**config.mk**
```make
export PLATFORM = asap7
export DESIGN_NAME = addsub_arbiter
export DESIGN_NICKNAME = d
export VERILOG_FILES = /design/src/rtl/addsub_arbiter.sv
export SDC_FILE = /design/constraint.sdc
export NUM_CORES = 1
export LEC_CHECK = 0
export BUFFER_PORTS_ARGS = -buffer_cell BUFx2_ASAP7_75t_R
export CORE_MARGIN = 2
export CORE_UTILIZATION = 45
export CORNER = BC
export CTS_CLUSTER_DIAMETER = 20
export DETAILED_ROUTE_END_ITERATION = 10
export PLACE_DENSITY_LB_ADDON = 0.15
export SYNTH_ARGS = -nofsm -noshare
export SYNTH_HDL_FRONTEND = slang
export SYNTH_SLANG_ARGS = --single-unit
```
**constraint.sdc**
```tcl
# times in ps, capacitances in fF
create_clock -name clk -period 390 [get_ports clk]
set_clock_uncertainty 15 [all_clocks]
set_input_delay 78 -clock clk [delete_from_list [all_inputs] [get_ports clk]]
set_output_delay 78 -clock clk [all_outputs]
set_load 0.5 [all_outputs]
```
**src/rtl/addsub_arbiter.sv**
```systemverilog
// -----------------------------------------------------------------------------
// addsub_arbiter
//
// Purpose:
//   Two requesters share a single add/subtract datapath. An arbiter picks one
//   request while the FSM is IDLE. Operands are captured, the result is
//   computed in EXEC, and the result is held in HOLD until the consumer takes
//   it. Each operation therefore occupies the unit for at least three cycles.
//
// Configuration macro:
//   ADDSUB_ARB_ROUND_ROBIN_EN  defined   -> on contention, grant the requester
//                                            that was not granted last.
//                              undefined -> fixed priority, requester 0 wins.
//
// Handshake semantics (both request ports and the result port):
//   A transfer happens on a rising clk edge where valid and ready are both 1.
//   A producer holds valid and its payload stable until that edge. reqN_ready
//   depends combinationally on reqN_valid and is only ever high in IDLE.
//   res_valid is high only in HOLD, and res_* stay stable while it is high.
//
// Ports:
//   clk          in   system clock, rising edge
//   rst_n        in   asynchronous active-low reset
//   reqN_valid   in   requester N has an operation (N = 0, 1)
//   reqN_ready   out  requester N is accepted this cycle
//   reqN_a/b     in   WIDTH-bit operands
//   reqN_sub     in   1 = a - b, 0 = a + b
//   res_valid    out  result available
//   res_ready    in   consumer takes the result
//   res_data     out  WIDTH-bit sum/difference (wraps modulo 2^WIDTH)
//   res_carry    out  carry-out; for subtract 1 means no borrow
//   res_ovf      out  signed two's-complement overflow
//   res_id       out  index of the requester that issued the operation
//   dbg_state_o  out  FSM state (0 = IDLE, 1 = EXEC, 2 = HOLD)
// -----------------------------------------------------------------------------
module addsub_arbiter #(
    parameter int WIDTH = 32
) (
    input  logic             clk,
    input  logic             rst_n,
    input  logic             req0_valid,
    output logic             req0_ready,
    input  logic [WIDTH-1:0] req0_a,
    input  logic [WIDTH-1:0] req0_b,
    input  logic             req0_sub,
    input  logic             req1_valid,
    output logic             req1_ready,
    input  logic [WIDTH-1:0] req1_a,
    input  logic [WIDTH-1:0] req1_b,
    input  logic             req1_sub,
    output logic             res_valid,
    input  logic             res_ready,
    output logic [WIDTH-1:0] res_data,
    output logic             res_carry,
    output logic             res_ovf,
    output logic             res_id,
    output logic [1:0]       dbg_state_o
);

    typedef enum logic [1:0] {
        IDLE = 2'd0,
        EXEC = 2'd1,
        HOLD = 2'd2
    } state_e;

    state_e state_q, state_d;

    // Captured operation
    logic [WIDTH-1:0] a_q, a_d;
    logic [WIDTH-1:0] b_q, b_d;
    logic             sub_q, sub_d;
    logic             id_q, id_d;

    // Registered result
    logic [WIDTH-1:0] res_data_q, res_data_d;
    logic             res_carry_q, res_carry_d;
    logic             res_ovf_q, res_ovf_d;
    logic             res_id_q, res_id_d;

    // Arbitration result, independent of FSM state
    logic gnt0, gnt1;
    logic accept0, accept1;

    // Shared datapath
    logic [WIDTH-1:0] b_inv;
    logic [WIDTH:0]   sum_w;
    logic             ovf_w;

`ifdef ADDSUB_ARB_ROUND_ROBIN_EN
    // prio_q = 0 favours requester 0, prio_q = 1 favours requester 1.
    logic prio_q, prio_d;

    always_comb begin
        gnt0 = req0_valid && (!req1_valid || !prio_q);
        gnt1 = req1_valid && (!req0_valid ||  prio_q);
    end

    // After granting requester 0 the pointer favours requester 1 and vice versa.
    always_comb begin
        prio_d = prio_q;
        if (accept0) begin
            prio_d = 1'b1;
        end else if (accept1) begin
            prio_d = 1'b0;
        end
    end

    always_ff @(posedge clk or negedge rst_n) begin
        if (!rst_n) begin
            prio_q <= 1'b0;
        end else begin
            prio_q <= prio_d;
        end
    end
`else
    always_comb begin
        gnt0 = req0_valid;
        gnt1 = req1_valid && !req0_valid;
    end
`endif

    // Ready is gated with rst_n so it drops the instant reset is asserted,
    // even though valid inputs may still be high.
    always_comb begin
        accept0 = rst_n && (state_q == IDLE) && gnt0;
        accept1 = rst_n && (state_q == IDLE) && gnt1;
    end

    assign req0_ready = accept0;
    assign req1_ready = accept1;

    // Subtract is a + ~b + 1: invert b and feed sub as the carry-in.
    always_comb begin
        b_inv = b_q ^ {WIDTH{sub_q}};
        sum_w = {1'b0, a_q} + {1'b0, b_inv} + {{WIDTH{1'b0}}, sub_q};
        ovf_w = (a_q[WIDTH-1] == b_inv[WIDTH-1]) && (sum_w[WIDTH-1] != a_q[WIDTH-1]);
    end

    // Next-state and register update logic
    always_comb begin
        state_d     = state_q;
        a_d         = a_q;
        b_d         = b_q;
        sub_d       = sub_q;
        id_d        = id_q;
        res_data_d  = res_data_q;
        res_carry_d = res_carry_q;
        res_ovf_d   = res_ovf_q;
        res_id_d    = res_id_q;

        case (state_q)
            IDLE: begin
                if (accept0) begin
                    a_d     = req0_a;
                    b_d     = req0_b;
                    sub_d   = req0_sub;
                    id_d    = 1'b0;
                    state_d = EXEC;
                end else if (accept1) begin
                    a_d     = req1_a;
                    b_d     = req1_b;
                    sub_d   = req1_sub;
                    id_d    = 1'b1;
                    state_d = EXEC;
                end
            end
            EXEC: begin
                res_data_d  = sum_w[WIDTH-1:0];
                res_carry_d = sum_w[WIDTH];
                res_ovf_d   = ovf_w;
                res_id_d    = id_q;
                state_d     = HOLD;
            end
            HOLD: begin
                if (res_ready) begin
                    state_d = IDLE;
                end
            end
            default: begin
                state_d = IDLE;
            end
        endcase
    end

    always_ff @(posedge clk or negedge rst_n) begin
        if (!rst_n) begin
            state_q     <= IDLE;
            a_q         <= '0;
            b_q         <= '0;
            sub_q       <= 1'b0;
            id_q        <= 1'b0;
            res_data_q  <= '0;
            res_carry_q <= 1'b0;
            res_ovf_q   <= 1'b0;
            res_id_q    <= 1'b0;
        end else begin
            state_q     <= state_d;
            a_q         <= a_d;
            b_q         <= b_d;
            sub_q       <= sub_d;
            id_q        <= id_d;
            res_data_q  <= res_data_d;
            res_carry_q <= res_carry_d;
            res_ovf_q   <= res_ovf_d;
            res_id_q    <= res_id_d;
        end
    end

    assign res_valid   = (state_q == HOLD);
    assign res_data    = res_data_q;
    assign res_carry   = res_carry_q;
    assign res_ovf     = res_ovf_q;
    assign res_id      = res_id_q;
    assign dbg_state_o = state_q;

endmodule

```
Word-level counts from Yosys, hierarchy flattened
Cells that the tools add are included.

word-level totals
  bits in writable memories = 0
  word-level logic and storage cells = 40
  output and inout bits = 40
  bits in latches = 0
  register bits = 103
  memories = 0
  bits in read-only memories = 0

cells by class
  multiply operators = 0
  eq/ne operators = 6
  multiplexer cells = 12
  $add $sub $neg = 2
  bitwise logic cells = 1
  shifts and indexed selects = 0
  reduce and logical (&&, ||, !) cells = 10
  order comparisons = 0
  divide/modulo/power cells = 0

operators by type and width
  operator            number
  $mux 32             4
  $add 32x32->33      1
  $add 33x1->33       1
  $xor 32x32->32      1
  $mux 2              3
  $pmux 2 s3          1
  $logic_and 1x1->1   5
  $mux 1              4
  $reduce_and 2->1    2
  $ne 3x3->1 const B  1
  $eq 2x1->1 const B  1
  $eq 2x2->1 const B  1
  $logic_not 2->1     1
  $ne 2x1->1 const B  1
  $reduce_bool 2->1   1
  $eq 1x1->1          1
  $logic_not 1->1     1
  $ne 1x1->1          1

Logic depth before layout (Yosys ltp)
  depth after elaboration = 6
  mapped depth = 13
  depth with buffers taken out = 11

Worst setup path after synthesis
No wires, ideal clock.

  path type = flip-flop to flip-flop
  start point = reg sub_q
  end point = reg res_data_q[18], in the netlist res_data[18]
  required time = 360.3 ps
  setup slack = 62.3 ps
  clock period less this slack = 327.7 ps
  data arrival time = 298.0 ps
  path buffers = 2
  cell stages (with the launch flop) = 14
  path through = DFFASRHQNx1 BUFx12f BUFx12f AND2x2 AOI21x1 FAx1 OR2x2 MAJx2 AO22x1 AO21x1 OA211x2 OA21x2 XOR2x2 OA21x2

on the way
  cells in the longest elaborated chain, start to end = 3

RTL lines
  what                      RTL line  text
  start: declaration        71        logic sub_q, sub_d;
  start signal: assignment  200       sub_q <= sub_d;
  $xor 32x32->32            134       b_inv = b_q ^ {WIDTH{sub_q}};
  $add 32x32->33            135       sum_w = {1'b0, a_q} + {1'b0, b_inv} + {{WIDTH{1'b0}}, sub_q};
  $add 33x1->33 (*)         135
  end signal: assignment    202       res_data_q <= res_data_d;
  end: declaration          75        logic [WIDTH-1:0] res_data_q, res_data_d;

Every way passes the cells marked *; elsewhere a longest branch is shown, timed or not.
A chain may end at the register's enable or synchronous reset.

Final worst setup path
  start point = reg sub_q
  end point = reg res_data_q[28], in the netlist res_data[28]

Same word-level chain as after synthesis.

==> metrics.md <==
| Metric | Value |
|---|---|
| Status | completed |
| Hold Buf Count CTS | 0 |
| Netlist cell types | 42 |
| Area share of the largest cell type after synthesis | 0.3027 |
| Clock transition at path regs | 25 ps |
| Grt M4 use | 0.02669 |
| CTS Sinks | 103 |
| I/O pin cnt | 175 |
| Crit share post-route | 0.9113 |
| Global placer's final weighted congestion | 0.6092 |
| M3 Track Usage GR | 0.1775 |
| Hold Vio Cnt, Final | 0 |
| Post-synth top cells | OA21x2 (130), DFFASRHQNx1 (103), INVx1 (82) |
| ANT nets after route | 0 |
| Area growth from synthesis to layout | 14.32% |
| Die H | 20.93 um |
| H-tree Lvls | 3 |
| CTS buffer count | 9 |
| Syn Area/Cell | 0.1355 um2 |
| TNS Setup | 0 ps |
| Filler cells | 1614 |
| Post-synthesis xor/xnor area fraction | 0.1253 |
| Layout Nets | 1325 |
| Post-synthesis adder-cell area fraction | 0.004635 |
| Hold path endpoint | b_q[25]$_DFFE_PN0P_ |
| RSZ-0062 raised after global routing | false |
| Post-CTS sizing | 0 |
| Worst path most repeated cell | OR2x2 |
| First-pass GRT wire length | 5.012 mm |
| Diodes inserted | 0 |
| DR vias | 10094 |
| Hold Path Cell Cnt | 2 |
| CTS root buf | BUFx4 |
| Worst-Margin Slew | 159.0 ps |
| Estimated wirelength of the detail-placed design | 2.591 mm |
| Wire length per cell | 2.538 um |
| Clock buffer depth | 2 |
| Gr usage total | 0.09041 |
| Crit end category | flop |
| Fmax | 2814 MHz |
| Max-slew headroom | 0.5031 |
| Crit path max-delay cell type | DFFASRHQNx1 |
| Seq cells post-synth | 103 |
| Post-Syn Instances | 952 |
| Compound-Gate Fraction of Synth Area | 0.3154 |
| Iter 0 DRT Violations | 303 |
| Count leader, synth | OA21x2 |
| Post-synthesis sequential area ratio | 0.3027 |
| Fraction of layout instances using a drive strength above 1 | 0.4765 |
| Crit path max fanout | 23 |
| Grt ovf | 0 |
| Endpoints failing setup | 0 |
| Async SR Flop Fraction | 1.000 |
| Post-CTS setup buffers | 0 |
| Area leader, netlist | DFFASRHQNx1 |
| CTS tree | done |
| Fin crit period | 355.4 ps |
| M2 GRT Util | 0.1996 |
| Die area | 438.0 um2 |
| Top Usage Layer GRT | M2 |
| Largest family of logic cells by synthesized area | compound AO/OA/AOI/OAI gates |
| Core area | 282.0 um2 |
| Reg2reg end | res_data[28]$_DFFE_PN0P_ |
| Cell area after synthesis | 129.0 um2 |
| Path depth of the worst reg2reg path | 10 |
| Die X | 20.93 um |
| Primary FF master, synth | DFFASRHQNx1 |
| CP max stage delay | 68 ps |
| Vias per inst | 7.659 |
| Max_cap viols | 0 |
| CP startpoint kind | flop |
| Arrival time at the worst endpoint | 383 ps |
| Critical Path RT | 418 ps |
| 1st-pass router iterations | 4 |
| Final WL | 3.345 mm |
| Simple-gate share of the synthesized area | 0.1762 |
| Number of I/O port buffers | 174 |
| Max-slew violations | 0 |
| Hold path startpoint | req0_b[25] |
| Largest cells by area after synthesis | DFFASRHQNx1 (30%), OA21x2 (10%), AO221x1 (7.9%) |
| Largest net degree at the start of global routing | 67 |
| Worst reg2reg startpoint | sub_q$_DFFE_PN0P_ |
| Vias in the first global route | 9042 |
| Synth warn | 1 |
| CP cell instances | BUFx3 > XNOR2x1 > XNOR2x2 > OR4x1 > OR2x2 > OR2x2 > AO31x2 > OA211x2 > XOR2x2 > OA21x2 |
| Worst min-delay path category | in2reg |
| Latest clock arrival within the worst-skew pair | 53 ps |
| Initial Util | 0.4573 |
| CP Class | reg2reg |
| FP Rows | 62 |
| # DRC | 0 |
| Flop-to-flop setup slack | 35 ps |
==> kinds of logic after synthesis <==
kind of cell,after synthesis
AO/OA/AOI/OAI,341
AND/OR/NAND/NOR,251
buffers and inverters,153
flip-flops,103
XOR/XNOR,99
adder cells (fa/ha/maj),4
other,1
==> worst max-delay path: cells and delay by family (launching register included) <==
family	cells	cell delay, ps
AO/OA/AOI/OAI	3	56
XOR/XNOR	3	90
buffers and inverters	1	46
flip-flops	1	68
AND/OR/NAND/NOR	3	64
==> layout make-up <==
class	count	area, um2	area share
Multi-Input combinational cell	695	80.22	0.5441
Clock buffer	10	1.152	0.007812
Tap cell	124	3.616	0.02452
Timing Repair Buffer	193	14.70	0.09967
Inverter	84	3.703	0.02512
Tie cell	103	4.505	0.03055
Clock inverter	6	0.5103	0.003461
Sequential cell	103	39.05	0.2648
==> cell usage in the layout, fill, tap and decap left out, types with 2 or more instances in the layout <==
cell type    count
AOI21x1         20
OAI22x1          5
XNOR2x2         51
MAJx2            3
AND3x1          13
BUFx2          174
OR4x1           11
OR2x2           31
OA22x2          17
AND3x2           2
XOR2x2          29
AO211x2          2
OAI21x1          7
AO31x2           5
OA211x2         29
AND4x1           3
NAND3x1          4
DFFASRHQNx1    103
OA21x2         130
INVx5            2
OR3x1           66
OA222x2          3
NOR3x1           3
BUFx4            9
OA31x2           2
BUFx3           13
AND2x2          51
INVx3            3
AO32x1           2
AO21x1          45
NAND2x1         23
TIEHIx1        103
BUFx6f           6
INVx1           82
INVx2            2
AO22x1           2
NOR2x1          42
XNOR2x1         19
AO221x1         70
==> metrics by stage <==
step / utilization / instance area [um2] / std cells / setup slack, ps / hold WS [ps]
2_1_floorplan: - / 133.4 / 1054 / 62.29 / 28.46
3_3_place_gp: 0.5169 / 145.8 / 1302 / 38.33 / 30.88
3_5_place_dp: 0.5169 / 145.8 / 1302 / 36.59 / 32.60
4_1_cts: 0.5228 / 147.4 / 1318 / 35.34 / 19.14
5_1_grt: 0.5228 / 147.4 / 1318 / 26.97 / 17.92
6_report: 0.5228 / 147.4 / 1318 / 34.59 / 21.11
==> per-layer routing <==
layer  wire length, um  up-vias
M5                 228        0
M3                1572      603
M4                 300      146
M2                1244     5619
M6                   0        0
M1                   -     3726
M7                   0        -
==> flip-flops by register name, indices dropped and copies added, names as in the netlist <==
register / flops
a_q: 32
b_q: 32
res_data: 32
dbg_state_o: 2
id_q: 1
res_carry: 1
res_id: 1
res_ovf: 1
sub_q: 1
==> worst max-delay path by stage <==
| stage | endpoint | from | slack (ps) | depth (start not counted) |
|---|---|---|---|---|
| 2_1_floorplan | res_data[18]$_DFFE_PN0P_ | sub_q$_DFFE_PN0P_ | 62 | 13 |
| 3_3_place_gp | res_data[28]$_DFFE_PN0P_ | sub_q$_DFFE_PN0P_ | 38 | 10 |
| 3_5_place_dp | res_data[28]$_DFFE_PN0P_ | sub_q$_DFFE_PN0P_ | 37 | 10 |
| 4_1_cts | res_data[28]$_DFFE_PN0P_ | sub_q$_DFFE_PN0P_ | 35 | 10 |
| 5_1_grt | res_data[28]$_DFFE_PN0P_ | sub_q$_DFFE_PN0P_ | 27 | 10 |
| 6_report | res_data[28]$_DFFE_PN0P_ | sub_q$_DFFE_PN0P_ | 35 | 10 |
Power is not shown: default switching activity piles up to over one toggle a cycle in this logic, so the estimate is an artifact.
